==> src/rtl/insn_prefetch_pkg.sv <==
// insn_prefetch_pkg: shared fetch constants and the queued fetch-entry type
package insn_prefetch_pkg;
    localparam logic [31:0] RESET_PC_DEF = 32'h0;
    localparam logic [31:0] WORD_BYTES   = 32'd4;
    typedef struct packed {
        logic [31:0] insn;
        logic [31:0] pc;
    } fetch_entry_t;
endpackage

==> src/rtl/insn_fifo.sv <==
// insn_fifo: fetch-entry queue with synchronous flush and a registered head
// Ports: clk/rst (async active-high), flush_i clears, push_i/push_data_i write,
// pop_i consumes the head, head_o is the head register (holds last value when empty),
// count_o is the occupancy.
module insn_fifo
    import insn_prefetch_pkg::*;
#(
    parameter int DEPTH = 4
) (
    input  logic                         clk,
    input  logic                         rst,
    input  logic                         flush_i,
    input  logic                         push_i,
    input  fetch_entry_t                 push_data_i,
    input  logic                         pop_i,
    output fetch_entry_t                 head_o,
    output logic [$clog2(DEPTH+1)-1:0]   count_o
);
    localparam int PW = $clog2(DEPTH);
    localparam int CW = $clog2(DEPTH+1);
    fetch_entry_t mem_q [DEPTH];
    fetch_entry_t head_q, head_d;
    logic [PW-1:0] rd_q, rd_d, wr_q, wr_d;
    logic [CW-1:0] count_q, count_d, rem;
    logic pop_eff;
    always_comb begin
        pop_eff = pop_i && count_q != '0;
        rem     = count_q - CW'(pop_eff);
        rd_d    = flush_i ? '0 : rd_q + PW'(pop_eff);
        wr_d    = flush_i ? '0 : wr_q + PW'(push_i);
        count_d = flush_i ? '0 : rem + CW'(push_i);
        // the head is the oldest surviving entry, or the pushed one if nothing else remains
        head_d  = count_d == '0 ? head_q : rem == '0 ? push_data_i : mem_q[rd_d];
    end
    always_ff @(posedge clk or posedge rst) begin
        if (rst) begin
            rd_q    <= '0;
            wr_q    <= '0;
            count_q <= '0;
            head_q  <= '0;
        end else begin
            rd_q    <= rd_d;
            wr_q    <= wr_d;
            count_q <= count_d;
            head_q  <= head_d;
        end
    end
    always_ff @(posedge clk) begin
        if (push_i && !flush_i) mem_q[wr_q] <= push_data_i;
    end
    assign head_o  = head_q;
    assign count_o = count_q;
endmodule

==> src/rtl/insn_prefetch.sv <==
// insn_prefetch: sequential instruction prefetch with credit-limited issue and redirect flush
// Ports: xclk/xreset (async active-high); imem_req_* fetch request channel;
// imem_rsp_* in-order responses; redirect_* flush and restart; insn_* queue head to decode.
module insn_prefetch
    import insn_prefetch_pkg::*;
#(
    parameter int          DEPTH    = 4,
    parameter logic [31:0] RESET_PC = RESET_PC_DEF
) (
    input  logic        xclk,
    input  logic        xreset,
    output logic        imem_req_valid,
    output logic [31:0] imem_req_addr,
    input  logic        imem_req_ready,
    input  logic        imem_rsp_valid,
    input  logic [31:0] imem_rsp_data,
    input  logic        redirect_valid,
    input  logic [31:0] redirect_pc,
    output logic        insn_valid,
    output logic [31:0] insn,
    output logic [31:0] insn_pc,
    input  logic        insn_ready
);
    localparam int CW = $clog2(DEPTH+1);
    localparam logic [CW:0] CAP = (CW+1)'(DEPTH);
    logic [31:0] fetch_pc_q, fetch_pc_d, rsp_pc_q, rsp_pc_d;
    logic [CW-1:0] out_q, out_d, drop_q, drop_d, fifo_count;
    logic fire, rsp_ok, push, pop;
    fetch_entry_t head;
    always_comb begin
        // queued plus in-flight fetches never exceed DEPTH, so the queue cannot overflow
        imem_req_valid = !xreset && !redirect_valid && ({1'b0, fifo_count} + {1'b0, out_q} < CAP);
        fire       = imem_req_valid && imem_req_ready;
        rsp_ok     = imem_rsp_valid && out_q != '0;
        push       = rsp_ok && drop_q == '0 && !redirect_valid;
        pop        = insn_valid && insn_ready;
        out_d      = out_q + CW'(fire) - CW'(rsp_ok);
        // on redirect every fetch still in flight becomes stale
        drop_d     = redirect_valid ? out_q - CW'(rsp_ok) : drop_q - CW'(rsp_ok && drop_q != '0);
        fetch_pc_d = redirect_valid ? {redirect_pc[31:2], 2'b00} : fetch_pc_q + (fire ? WORD_BYTES : 32'd0);
        rsp_pc_d   = redirect_valid ? {redirect_pc[31:2], 2'b00} : rsp_pc_q + (push ? WORD_BYTES : 32'd0);
    end
    always_ff @(posedge xclk or posedge xreset) begin
        if (xreset) begin
            fetch_pc_q <= RESET_PC;
            rsp_pc_q   <= RESET_PC;
            out_q      <= '0;
            drop_q     <= '0;
        end else begin
            fetch_pc_q <= fetch_pc_d;
            rsp_pc_q   <= rsp_pc_d;
            out_q      <= out_d;
            drop_q     <= drop_d;
        end
    end
    insn_fifo #(.DEPTH(DEPTH)) u_fifo (
        .clk         (xclk),
        .rst         (xreset),
        .flush_i     (redirect_valid),
        .push_i      (push),
        .push_data_i ('{insn: imem_rsp_data, pc: rsp_pc_q}),
        .pop_i       (pop),
        .head_o      (head),
        .count_o     (fifo_count)
    );
    assign imem_req_addr = fetch_pc_q;
    assign insn_valid    = fifo_count != '0;
    assign insn          = head.insn;
    assign insn_pc       = head.pc;
endmodule

==> config.mk <==
export PLATFORM = ihp-sg13g2
export DESIGN_NAME = insn_prefetch
export DESIGN_NICKNAME = d
export VERILOG_FILES = /design/src/rtl/insn_prefetch_pkg.sv /design/src/rtl/insn_fifo.sv /design/src/rtl/insn_prefetch.sv
export SDC_FILE = /design/constraint.sdc
export NUM_CORES = 1
export LEC_CHECK = 0
export ABC_CLOCK_PERIOD_IN_PS = 4000
export BUFFER_PORTS_ARGS = -buffer_cell sg13g2_buf_2
export CORE_ASPECT_RATIO = 0.5
export CORE_MARGIN = 18
export CORE_UTILIZATION = 40
export CTS_CLUSTER_SIZE = 8
export DETAILED_ROUTE_END_ITERATION = 16
export GPL_ROUTABILITY_DRIVEN = 0
export HOLD_SLACK_MARGIN = 0.15
export SETUP_SLACK_MARGIN = 0.1
export SKIP_CTS_REPAIR_TIMING = 1
export SLEW_MARGIN = 20
export SYNTH_ARGS = -nofsm -noshare
export SYNTH_HDL_FRONTEND = slang
export SYNTH_SLANG_ARGS = --single-unit
==> constraint.sdc <==
create_clock -name xclk -period 4 [get_ports xclk]
set_input_delay 0.8 -clock xclk [delete_from_list [all_inputs] [get_ports xclk]]
set_output_delay 0.8 -clock xclk [all_outputs]
set_load 0.02 [all_outputs]
# After elaboration in Yosys (flattened, before gate mapping)
# Memories as Yosys holds them, arrays and structs flattened.
# Cells that the tools add are included.
dict set report word_totals {
  ramBits 256
  word_cells 51
  regBits 141
  mem_count 1
  output_inout_bits 98
}
# memory words width rd rd_clocked_by_memory_dff wr line
set mem_list {}
lappend mem_list {u_fifo.mem_q 4 64 1 0 1 insn_fifo.sv:21} ;# fetch_entry_t mem_q [DEPTH];
dict set report op_classes {
  magnitude_cmp 1
  mux 11
  n_reduce_logical 18
  n_addsub 11
}
# operator count
set ops {}
lappend ops {{adder 32 x 3 -> 32 bit} 2}
lappend ops {{2-to-1 mux 32 bit} 2}
lappend ops {{2-to-1 mux 64 bit} 1}
lappend ops {{2-to-1 mux 3 bit} 4}
lappend ops {{subtractor 3 x 1 -> 3 bit} 4}
lappend ops {{logical AND 1 bit} 10}
lappend ops {{zero test 3 bit} 3}
lappend ops {{nonzero test 3 bit} 3}
lappend ops {{adder 3 x 1 -> 3 bit} 2}
lappend ops {{adder 2 x 1 -> 2 bit} 2}
lappend ops {{adder 3 x 3 -> 4 bit} 1}
lappend ops {{less-than comparator 4 x 3 -> 1 bit (second input constant)} 1}
lappend ops {{2-to-1 mux 2 bit} 2}
lappend ops {{zero test 1 bit} 2}
lappend ops {{2-to-1 mux 1 bit} 2}

# Depth between registers and ports, before layout
# Gate-level depths: netlist of the first run.
dict set report logic_depth {
  depth_word 7
  ltp_mapped 11
  ltp_nobuf 7
}

# Hierarchy
# A second synthesis of the first run with hierarchy kept.
dict set report unflattened {
  hier_cells 1573
  area_unflattened_um2 34843.0
}
# module cells_per_inst area_each_um2 instances
set by_module_without_submodules {}
lappend by_module_without_submodules {insn_fifo 1142 27111.9 1}
lappend by_module_without_submodules {insn_prefetch 431 7731.1 1}

# Worst setup path before layout of the first run
# No wires, ideal clock.
dict set report synth_path {
  path_type {input-to-output}
  startpoint {input port redirect_valid}
  endpoint {output port imem_req_valid}
  stages 5
  path_slack_ps 1829
  arrival_time_ps 1371
  cell_sequence {buf_8 -> buf_16 -> nor4_2 -> nand2_2 -> nor2_1}
}
dict set report synth_via {
  elab_chain_len 3
}
# item line
set synth_rtl {}
lappend synth_rtl {{start: declaration} insn_prefetch.sv:17} ;# input logic redirect_valid,
lappend synth_rtl {{zero test 1 bit} insn_prefetch.sv:32} ;# imem_req_valid = !xreset && !redirect_valid && ({1'b0, fifo_count} + {1'b0, out_q} < CAP);
lappend synth_rtl {{logical AND 1 bit (2 in series)} insn_prefetch.sv:32}
lappend synth_rtl {{end: declaration} insn_prefetch.sv:12} ;# output logic imem_req_valid,
# No other way between the ends.

# Final worst setup path of the first run
dict set report layout_path {
  startpoint {input port redirect_valid}
  endpoint {register u_fifo.head_q (netlist bit u_fifo.head_o[53])}
}
dict set report layout_via {
  elab_chain_len 5
}
# item line
set layout_rtl {}
lappend layout_rtl {{zero test 1 bit} insn_prefetch.sv:35} ;# push = rsp_ok && drop_q == '0 && !redirect_valid;
lappend layout_rtl {{logical AND 1 bit} insn_prefetch.sv:35}
lappend layout_rtl {{adder 3 x 1 -> 3 bit} insn_fifo.sv:31} ;# count_d = flush_i ? '0 : rem + CW'(push_i);
lappend layout_rtl {{2-to-1 mux 3 bit} insn_fifo.sv:31}
lappend layout_rtl {{zero test 3 bit} insn_fifo.sv:33} ;# head_d = count_d == '0 ? head_q : rem == '0 ? push_data_i : mem_q[rd_d];
lappend layout_rtl {{end signal: assignment} insn_fifo.sv:40} ;# head_q <= '0;
lappend layout_rtl {{end signal: assignment} insn_fifo.sv:45} ;# head_q <= head_d;
lappend layout_rtl {{end: declaration} insn_fifo.sv:22} ;# fetch_entry_t head_q, head_d;
# Parallel ways exist; a longest one is shown, timed or not.
# A chain may end at the register's enable or synchronous reset.

==> flow_summary.yaml, run 1 <==
status:
  status: "finished clean"
route:
  wl_um: 66800
  firstDrtPassIters: 5
  routedWlPerCell_um: 31.2
  drc_errors: 0
  drt-vias-per-instance: 6.08
  drtAntennaViolNets: 0
  vias: 13014
  drtIter0Drc: 553
global_route:
  track_usage_pct: 7.83
  antenna_found_initial: 0
  grt.overflow.total: 0
  grt_pass1_wl_um: 101000
  grt_max_degree: 9
  grt_pass1_vias: 14081
floorplan:
  coreArea_um2: 84700
  taps: 0
  die_h_um: 244
  rows: 54
  io-pin-count: 168
  die_w_um: 451
  die-area_um2: 110000
  start_util_pct: 40.7
cts:
  tritoncts: "built"
  cts_buffer_depth: 3
  htreeDepth: 3
  cts_root_buffer: "buf_16"
  numCtsBuffers: 57
  cts.sinks: 383
  clk_pin_slew_worst_paths_ns: 0.02
  clock_latency_ns: 0.29
sta:
  clock_skew_ns: 0.00693
  drv_fanout: 0
  fmaxAchievable_mhz: 386
  drv_slew: 0
  setup_viol: 0
  rsz0062_at_grt: "false"
  slew_headroom_pct: 68.1
  fin_crit_sh_pct: 64.7
  fin_hold_ws_ns: 0.278
  layout_min_cycle_time_ns: 2.59
  hold_viol_final: 0
  max_slew.worst_pin.slew_ns: 0.799
  tns_ns: 0
power_and_ir_drop:
  switching_share_pct: 21.3
  clockPowerShare_pct: 24.8
  seqPwrFrac_pct: 57.5
  combPwrFrac_pct: 17.7
  powerDensity_nw_per_um2: 327
  power_mw: 12.9
  p_leak_nw: 3090
  vdd_drop_max_mv: 3.89
  p_int_mw: 10.1
  switchingPower_mw: 2.75
critical_path:
  cpMostUsedCell: "buf_1"
  crit_path_start_kind: "primary input"
  max_stage_delay_ns: 0.31
  crit_arrival_ns: 2.74
  cp_top_family: "buffers and inverters"
  rr_startpoint: "out_q[1]"
  crit_path_top_delay_cell: "nand3_1"
  crit_fanout: 8
  crit_buf_inv: 8
  cp.required_ns: 4.15
  critical_path_class: "in -> reg"
  cp-end-kind: "register"
  path_cells: "buf_2 -> buf_1 -> buf_1 -> inv_2 -> buf_1 -> nand3_1 -> nand3_1 -> buf_1 -> buf_1 -> buf_1 -> o21ai_1 -> o21ai_1"
  critPathLaunch: "redirect_valid"
final_layout:
  fill_cells: 4766
  final_cell_mix: "383 x dfrbpq_1, 343 x mux2_1, 279 x o21ai_1"
  drive_gt1_share_pct: 11.1
  diodes: 0
  syn2layout_area_growth_pct: 14.3
  final_common_cell: "dfrbpq_1"
  nNetsFinal: 2210
synth:
  synthesis.area_um2: 34500
  synth-warning-count: 1
  ys_types: 39
  syn_avg_cell_area_um2: 20.4
  ys_seq_elements: 383
  synth_cells: 1693
  yosysSeqAreaShare_pct: 54.4
hold_path:
  min_path_type: "reg -> reg"
  min-delay-start: "u_fifo.head_o[57]"
place:
  place_hpwl_um: 51600
  port_buffers: 161
flow_run:
  cap_violations: 0
## cells by family (layout without fill, tap and decap cells)
family / count (synthesis) / in the layout / synth area share (%)
muxes: 343 / 343 / 18.0
xor gates and xnor gates: 60 / 60 / 2.53
and+or+nand+nor: 374 / 374 / 9.84
other: 2 / 252 / 0.0421
AOI/OAI and AO/OA: 305 / 305 / 8.13
buffers and inverters: 226 / 422 / 6.99
DFF: 383 / 383 / 54.4
## sequential cells by signal (all words and copies together) (netlist names)
register / flops
drop_q: 3
imem_req_addr: 30
out_q: 3
rsp_pc_q: 30
u_fifo.count_o: 3
u_fifo.head_o: 62
u_fifo.mem_q: 248
u_fifo.rd_q: 2
u_fifo.wr_q: 2
## synthesized netlist by cell type, drive strengths merged
| master | count | area share, % |
|---|---|---|
| a21o | 5 | 0.18 |
| a21oi | 16 | 0.42 |
| a221oi | 3 | 0.13 |
| a22oi | 2 | 0.063 |
| and2 | 18 | 0.47 |
| and3 | 11 | 0.41 |
| and4 | 6 | 0.25 |
| buf | 212 | 6.8 |
| dfrbpq | 383 | 54 |
| inv | 14 | 0.24 |
| mux2 | 343 | 18 |
| nand2 | 109 | 2.3 |
| nand2b | 10 | 0.28 |
| nand3 | 144 | 3.8 |
| nand3b | 2 | 0.074 |
| nand4 | 18 | 0.57 |
| nor2 | 26 | 0.57 |
| nor2b | 4 | 0.11 |
| nor3 | 12 | 0.40 |
| nor4 | 9 | 0.44 |
| o21ai | 279 | 7.3 |
| or2 | 1 | 0.026 |
| or3 | 2 | 0.074 |
| or4 | 2 | 0.084 |
| tiehi | 1 | 0.021 |
| tielo | 1 | 0.021 |
| xnor2 | 44 | 1.9 |
| xor2 | 16 | 0.67 |
## worst reg2reg max path, stage by stage (launching register included)
cell      delay [ns]
dfrbpq_1        0.27
nor3_2          0.09
or4_1           0.32
nor2_2          0.11
nand3b_1        0.60
buf_1           0.30
buf_1           0.25
mux2_1          0.18
## through the flow
| step | cell area (um^2) | utilization [%] | worst slack (ns) | instances |
|---|---|---|---|---|
| detailed placement | 36800 | 43.5 | 1.08 | 2081 |
| CTS | 39400 | 46.5 | 1.41 | 2139 |
| finish | 39400 | 46.5 | 1.41 | 2139 |
| global route | 39400 | 46.5 | 1.26 | 2139 |
| floorplan | 36300 | - | 0.686 | 1943 |
| global placement | 36800 | 43.5 | 1.09 | 2081 |
## per-layer routing
layer	vias to the layer above	track usage, %	wire length (um)	share of wire [%]
Metal2	5984	18.7	35500	53
Metal1	6829	-	-	-
Metal3	195	13.0	29900	45
Metal5	-	0	17	0.025
Metal4	6	0.171	1440	2.2
## power by group through the flow
| stage | Combinational, mW | Sequential (mW) | Clock [mW] |
|---|---|---|---|
| 2_1_floorplan | 1.62 | 7.45 | 0 |
| 3_3_place_gp | 2.27 | 7.44 | 0 |
| 3_5_place_dp | 2.30 | 7.47 | 0 |
| 4_1_cts | 2.32 | 7.43 | 3.22 |
| 5_1_grt | 2.53 | 7.52 | 3.35 |
| 6_report | 2.29 | 7.42 | 3.19 |
## path summary, 6_finish.rpt
kind	slack, ns	depth (start not counted)	endpoint
max	1.41	12	u_fifo.head_o[53]
min in group asynchronous	0.97	2	imem_req_addr[30]
min	0.28	2	u_fifo.head_o[57]
min reg2reg	0.28	2	u_fifo.head_o[57]
max reg2reg	1.76	7	u_fifo.mem_q[1][57]
max in group asynchronous	2.21	5	u_fifo.head_o[37]
## area by class of cell
class	instances	area [um^2]	share of cell area, %
sequential	383	18800	47.6
multi-input combinational	1082	13300	33.7
clock inverter	1	5.44	0.0138
clock buffer	57	2590	6.56
inverter	14	83.5	0.212
timing repair buffer	350	2840	7.21
tie	252	1830	4.64
(Power assumes the default switching activity.)
==> inputs of run 2 (changes only) <==
--- a/config.mk
+++ b/config.mk
@@ -5,7 +5,7 @@
 export SDC_FILE = /design/constraint.sdc
 export NUM_CORES = 1
 export LEC_CHECK = 0
-export ABC_CLOCK_PERIOD_IN_PS = 4000
+export ABC_CLOCK_PERIOD_IN_PS = 2600
 export BUFFER_PORTS_ARGS = -buffer_cell sg13g2_buf_2
 export CORE_ASPECT_RATIO = 0.5
 export CORE_MARGIN = 18
==> constraint.sdc (replaced) <==
create_clock -name xclk -period 2.6 [get_ports xclk]
set_input_delay 0.52 -clock xclk [delete_from_list [all_inputs] [get_ports xclk]]
set_output_delay 0.52 -clock xclk [all_outputs]
set_load 0.02 [all_outputs]
==> run 2 against run 1 <==
Effect of this change: clock skew grew 0.0048 ns; sequential power rose by 54%; first-iteration DRC count is 13% higher; via count shrank 0.35%; global-route usage about the same; register-to-register slack lost 1.2 ns; hold slack hardly changed; critical path type unchanged; critical endpoint is now imem_req_addr[27]; largest power group unchanged; highest routed layer unchanged.
==> flow_summary.yaml, run 2 (same netlist as run 1, synthesis figures left out) <==
sta:
  slew_headroom_pct: 80.3
  layout_min_cycle_time_ns: 2.07
  drv_slew: 0
  max_slew.worst_pin.slew_ns: 0.495
  hold_viol_final: 0
  tns_ns: 0
  fin_crit_sh_pct: 79.8
  fin_hold_ws_ns: 0.278
  rsz0062_at_grt: "false"
  fmaxAchievable_mhz: 482
  drv_fanout: 0
  setup_viol: 0
  clock_skew_ns: 0.0117
critical_path:
  crit_path_top_delay_cell: "nor4_2"
  r2r-end: "imem_req_addr[27]"
  endpoint: "imem_req_addr[27]"
  crit_arrival_ns: 2.23
  max_stage_delay_ns: 0.50
  crit_fanout: 6
  critPathLaunch: "imem_req_ready"
  crit_cells: 8
  critical_path_class: "in -> reg"
  path_cells: "buf_2 -> and4_1 -> nand4_1 -> nor4_2 -> buf_1 -> nand4_1 -> xnor2_1 -> mux2_1"
  cpMostUsedCell: "nand4_1"
  cp.required_ns: 2.76
  r2r_slack_ns: 0.59
  cp_top_family: "simple AND/OR/NAND/NOR gates"
  cp-end-kind: "register"
  rr_startpoint: "imem_req_addr[2]"
  crit_path_start_kind: "primary input"
  crit_buf_inv: 2
  r2r_cells: 7
power_and_ir_drop:
  p_leak_nw: 3050
  powerDensity_nw_per_um2: 500
  vdd_drop_max_mv: 15.3
cts:
  tritoncts: "built"
  cts_buffer_depth: 3
  cts.sinks: 383
  numCtsBuffers: 57
  cts_root_buffer: "buf_16"
  htreeDepth: 3
  clk_pin_slew_worst_paths_ns: 0.02
  clock_latency_ns: 0.28
floorplan:
  coreArea_um2: 84700
  start_util_pct: 40.7
  die_w_um: 451
  rows: 54
  io-pin-count: 168
  die-area_um2: 110000
  taps: 0
  die_h_um: 244
route:
  drt-vias-per-instance: 5.97
  drc_errors: 0
  drtIter0Drc: 626
  vias: 12968
  routedWlPerCell_um: 30.6
  firstDrtPassIters: 5
  drt-metal2-wl_um: 35600
  drtAntennaViolNets: 0
  wl_metal4_um: 1080
  dr_wl_metal3_um: 29900
  wl_um: 66600
global_route:
  track_usage_pct: 7.81
  grt.overflow.total: 0
  grt_pass1_wl_um: 101000
  grt_max_degree: 9
  antenna_found_initial: 0
  grt_pass1_vias: 14013
final_layout:
  nNetsFinal: 2245
  drive_gt1_share_pct: 12.2
  final_cell_mix: "383 x dfrbpq_1, 343 x mux2_1, 279 x o21ai_1"
  design_area_um2: 39800
  syn2layout_area_growth_pct: 15.4
  final_common_cell: "dfrbpq_1"
  largest-register: "u_fifo.mem_q"
  diodes: 0
  largest_reg_flops: 248
  fill_cells: 4816
place:
  port_buffers: 161
  place_hpwl_um: 51500
  place_area_um2: 37200
flow_run:
  cap_violations: 0
hold_path:
  min_path_type: "reg -> reg"
status:
  status: "finished clean"
-- run 2: cell types whose count changed in the layout (fill, tap and decap cells not counted) --
cell   change
buf_2     +19
inv_2      +1
buf_1      +8
inv_1      -1
buf_4      +3
buf_8      +5
-- run 2: area by class of cell --
| type | instances | area (um^2) | area share, % |
|---|---|---|---|
| Timing Repair Buffer | 385 | 3230 | 8.12 |
| Clock inverter | 1 | 5.44 | 0.0137 |
| Clock buffer | 57 | 2590 | 6.50 |
| Multi-Input combinational cell | 1082 | 13300 | 33.4 |
| Inverter | 14 | 85.3 | 0.214 |
| Tie cell | 252 | 1830 | 4.60 |
| Sequential cell | 383 | 18800 | 47.1 |
-- run 2: worst min-delay path by stage --
stage / start / endpoint / slack, ns / depth (start not counted)
2_1_floorplan: u_fifo.mem_q[1][12] / u_fifo.mem_q[1][12] / 0.26 / 2
3_3_place_gp: u_fifo.head_o[19] / u_fifo.head_o[19] / 0.27 / 2
3_5_place_dp: u_fifo.head_o[15] / u_fifo.head_o[15] / 0.28 / 2
4_1_cts: u_fifo.head_o[15] / u_fifo.head_o[15] / 0.28 / 2
5_1_grt: u_fifo.head_o[15] / u_fifo.head_o[15] / 0.30 / 2
6_report: u_fifo.head_o[15] / u_fifo.head_o[15] / 0.28 / 2
-- run 2: through the flow --
step                      worst slack (ns)  utilization [%]  std cells  power [mW]
after floorplan                      0.693                -       1943        13.9
final                                0.526             47.0       2174        19.9
after global routing                 0.422             47.0       2174        20.7
after detailed placement             0.249             43.9       2116        15.1
after CTS                            0.575             47.0       2174        20.0
after global placement               0.267             43.9       2116        15.0
-- run 2: where the power goes --
part,internal [mW],switching (mW)
sequential,10.7,0.757
combinational,1.80,1.75
clock,3.19,1.73
-- run 2: per-layer routing --
layer	vias up	GRT usage [%]	part of all wire [%]
Metal2	5940	18.9	53
Metal1	6903	-	-
Metal5	-	0	0.0030
Metal3	123	12.9	45
Metal4	2	0.0543	1.6
-- run 2: tightest hold or removal path, cell delays in order (launching register included) --
cell and delay [ns]:
dfrbpq_1 0.17, nand2_1 0.04, o21ai_1 0.04
==> inputs of run 3 (changes only) <==
--- a/config.mk
+++ b/config.mk
@@ -5,7 +5,8 @@
 export SDC_FILE = /design/constraint.sdc
 export NUM_CORES = 1
 export LEC_CHECK = 0
-export ABC_CLOCK_PERIOD_IN_PS = 2600
+export ABC_AREA = 1
+export ABC_CLOCK_PERIOD_IN_PS = 2200
 export BUFFER_PORTS_ARGS = -buffer_cell sg13g2_buf_2
 export CORE_ASPECT_RATIO = 0.5
 export CORE_MARGIN = 18
==> constraint.sdc (replaced) <==
create_clock -name xclk -period 2.2 [get_ports xclk]
set_input_delay 0.44 -clock xclk [delete_from_list [all_inputs] [get_ports xclk]]
set_output_delay 0.44 -clock xclk [all_outputs]
set_load 0.02 [all_outputs]
==> run 3 against run 2 <==
Effect of this change: the run now ends with negative setup slack unresolved; register-to-register slack worse by 1.1 ns; highest routed layer is now Metal4; largest power group unchanged; via count up 17%; total power up 12%.
==> flow_summary.yaml, run 3 <==
floorplan:
  die_w_um: 442
  die_h_um: 239
  taps: 0
  io-pin-count: 168
  start_util_pct: 40.6
  rows: 53
  die-area_um2: 106000
  coreArea_um2: 81400
route:
  drtIter0Drc: 706
  firstDrtPassIters: 5
  wl_um: 66000
  drc_errors: 0
  vias: 15128
  wl_metal4_um: 1340
  drtAntennaViolNets: 0
  routedWlPerCell_um: 24.0
  drt-vias-per-instance: 5.51
  drt-metal2-wl_um: 34800
  dr_wl_metal3_um: 29900
global_route:
  track_usage_pct: 7.87
  antenna_found_initial: 0
  grt_pass1_wl_um: 101000
  grt_pass1_vias: 15372
  grt_max_degree: 9
  grt.overflow.total: 0
synth:
  synth_top_area_share_pct: 56.8
  synthesis.area_um2: 33000
  ys_types: 30
  ys.flop_type: "dfrbpq_1"
  syn_avg_cell_area_um2: 16.0
  synth_most_common_cell: "nand2_1"
  synth-warning-count: 1
  synth.largest_area_cell: "dfrbpq_1"
  yosys-top-cells-count: "580 x nand2_1, 383 x dfrbpq_1, 378 x o21ai_1, 250 x nand3_1, 158 x inv_1"
  ys_seq_elements: 383
  yosysSeqAreaShare_pct: 56.8
  synth_cells: 2069
  synth.area.top_cells: "dfrbpq_1 57%, nand2_1 13%, o21ai_1 10%"
cts:
  tritoncts: "built"
  htreeDepth: 3
  clock_latency_ns: 0.28
  cts_root_buffer: "buf_16"
  clk_pin_slew_worst_paths_ns: 0.02
  cts.sinks: 383
  cts_buffer_depth: 3
  numCtsBuffers: 57
power_and_ir_drop:
  power_mw: 22.2
  p_leak_nw: 2750
  powerDensity_nw_per_um2: 545
  vdd_drop_max_mv: 20.6
status:
  status: "finished, violations left"
  violations: "negative setup slack"
critical_path:
  cpMostUsedCell: "buf_1"
  crit_fanout: 2
  crit_buf_inv: 30
  r2r-end: "out_q[2]"
  cp.required_ns: 2.35
  crit_path_top_delay_cell: "dfrbpq_1"
  max_stage_delay_ns: 0.19
  cp_top_family: "buffers and inverters"
  crit_path_start_kind: "register"
  r2r_slack_ns: -0.55
  crit_arrival_ns: 2.90
  crit_cells: 32
  rr_startpoint: "out_q[2]"
  critical_path_class: "reg -> reg"
  cp-end-kind: "register"
  r2r_cells: 32
sta:
  slew_headroom_pct: 85.9
  setup_viol: 22
  drv_slew: 0
  max_slew.worst_pin.slew_ns: 0.353
  layout_min_cycle_time_ns: 2.75
  fin_hold_ws_ns: 0.286
  drv_fanout: 0
  tns_ns: -5.22
  final.setup.worst_slack_ns: -0.551
  rsz0062_at_grt: "true"
  hold_viol_final: 0
  fin_crit_sh_pct: 125
  clock_skew_ns: 0.00705
  fmaxAchievable_mhz: 364
final_layout:
  final_cell_mix: "571 x nand2_1, 380 x dfrbpq_1, 378 x o21ai_1"
  syn2layout_area_growth_pct: 23.3
  largest-register: "u_fifo.mem_q"
  final_common_cell: "nand2_1"
  diodes: 0
  post-route-util_pct: 50.1
  stdcell_count: 2746
  design_area_um2: 40700
  nNetsFinal: 2817
  drive_gt1_share_pct: 12.6
  largest_reg_flops: 248
place:
  pre_cts_ws_ns: -0.715
  place_area_um2: 37700
  post-place-cells: 2642
  port_buffers: 161
  place_hpwl_um: 50600
hold_path:
  min-delay-start: "u_fifo.mem_q[1][20]"
  holdPathStages: 2
  min_to: "u_fifo.mem_q[1][20]"
  min_path_type: "reg -> reg"
flow_run:
  cap_violations: 0
run 3: cell count changes in the layout (fill, tap and decap cells not counted), moves of 17 or more:
cell and delta:
inv_1 +134, nand2_1 +463, o21ai_1 +99, and2_1 -17
xnor2_1 -40, nand3_1 +106, buf_4 +17, buf_1 +96
mux2_1 -281
run 3: power breakdown:
part           switching, mW  internal [mW]
combinational           2.26           1.88
clock                   2.00           3.77
sequential             0.545           11.7
run 3: worst max-delay path by stage:
stage                                  from                end
after global routing               out_q[2]           out_q[2]
after floorplan              redirect_valid  imem_req_addr[31]
after global placement       redirect_valid  imem_req_addr[29]
after CTS                 u_fifo.count_o[2]  imem_req_addr[30]
after detailed placement     redirect_valid  imem_req_addr[30]
final                              out_q[2]           out_q[2]
run 3: logic make-up after synthesis:
group	Yosys count	synth area share, %
compound gates	391	10.8
xor+xnor	5	0.220
buf+inv	315	6.78
flops	383	56.8
mux	62	3.40
other cells	2	0.0439
simple gates	911	22.0
run 3: final cells by class:
| class | instances | area [um^2] |
|---|---|---|
| clock buffers | 57 | 2590 |
| clock inverters | 1 | 5.44 |
| fillers | 4705 | 40600 |
| inverters | 162 | 920 |
| multi-input cells | 1369 | 12100 |
| flip-flops and latches | 383 | 18800 |
| tie cells | 252 | 1830 |
| repair buffers | 522 | 4530 |
run 3: tightest hold or removal path, delay by kind of cell (launching register included):
kind / cells / cell delay, ns
and+or+nand+nor: 1 / 0.04
AOI/OAI and AO/OA: 1 / 0.04
DFF: 1 / 0.17
run 3: layer usage:
layer | share of wire (%) | up-vias | GRT usage, %
Metal5 | 0 | - | 0
Metal2 | 53 | 6718 | 18.6
Metal1 | - | 8184 | -
Metal4 | 2.0 | 0 | 0.0119
Metal3 | 45 | 226 | 13.4
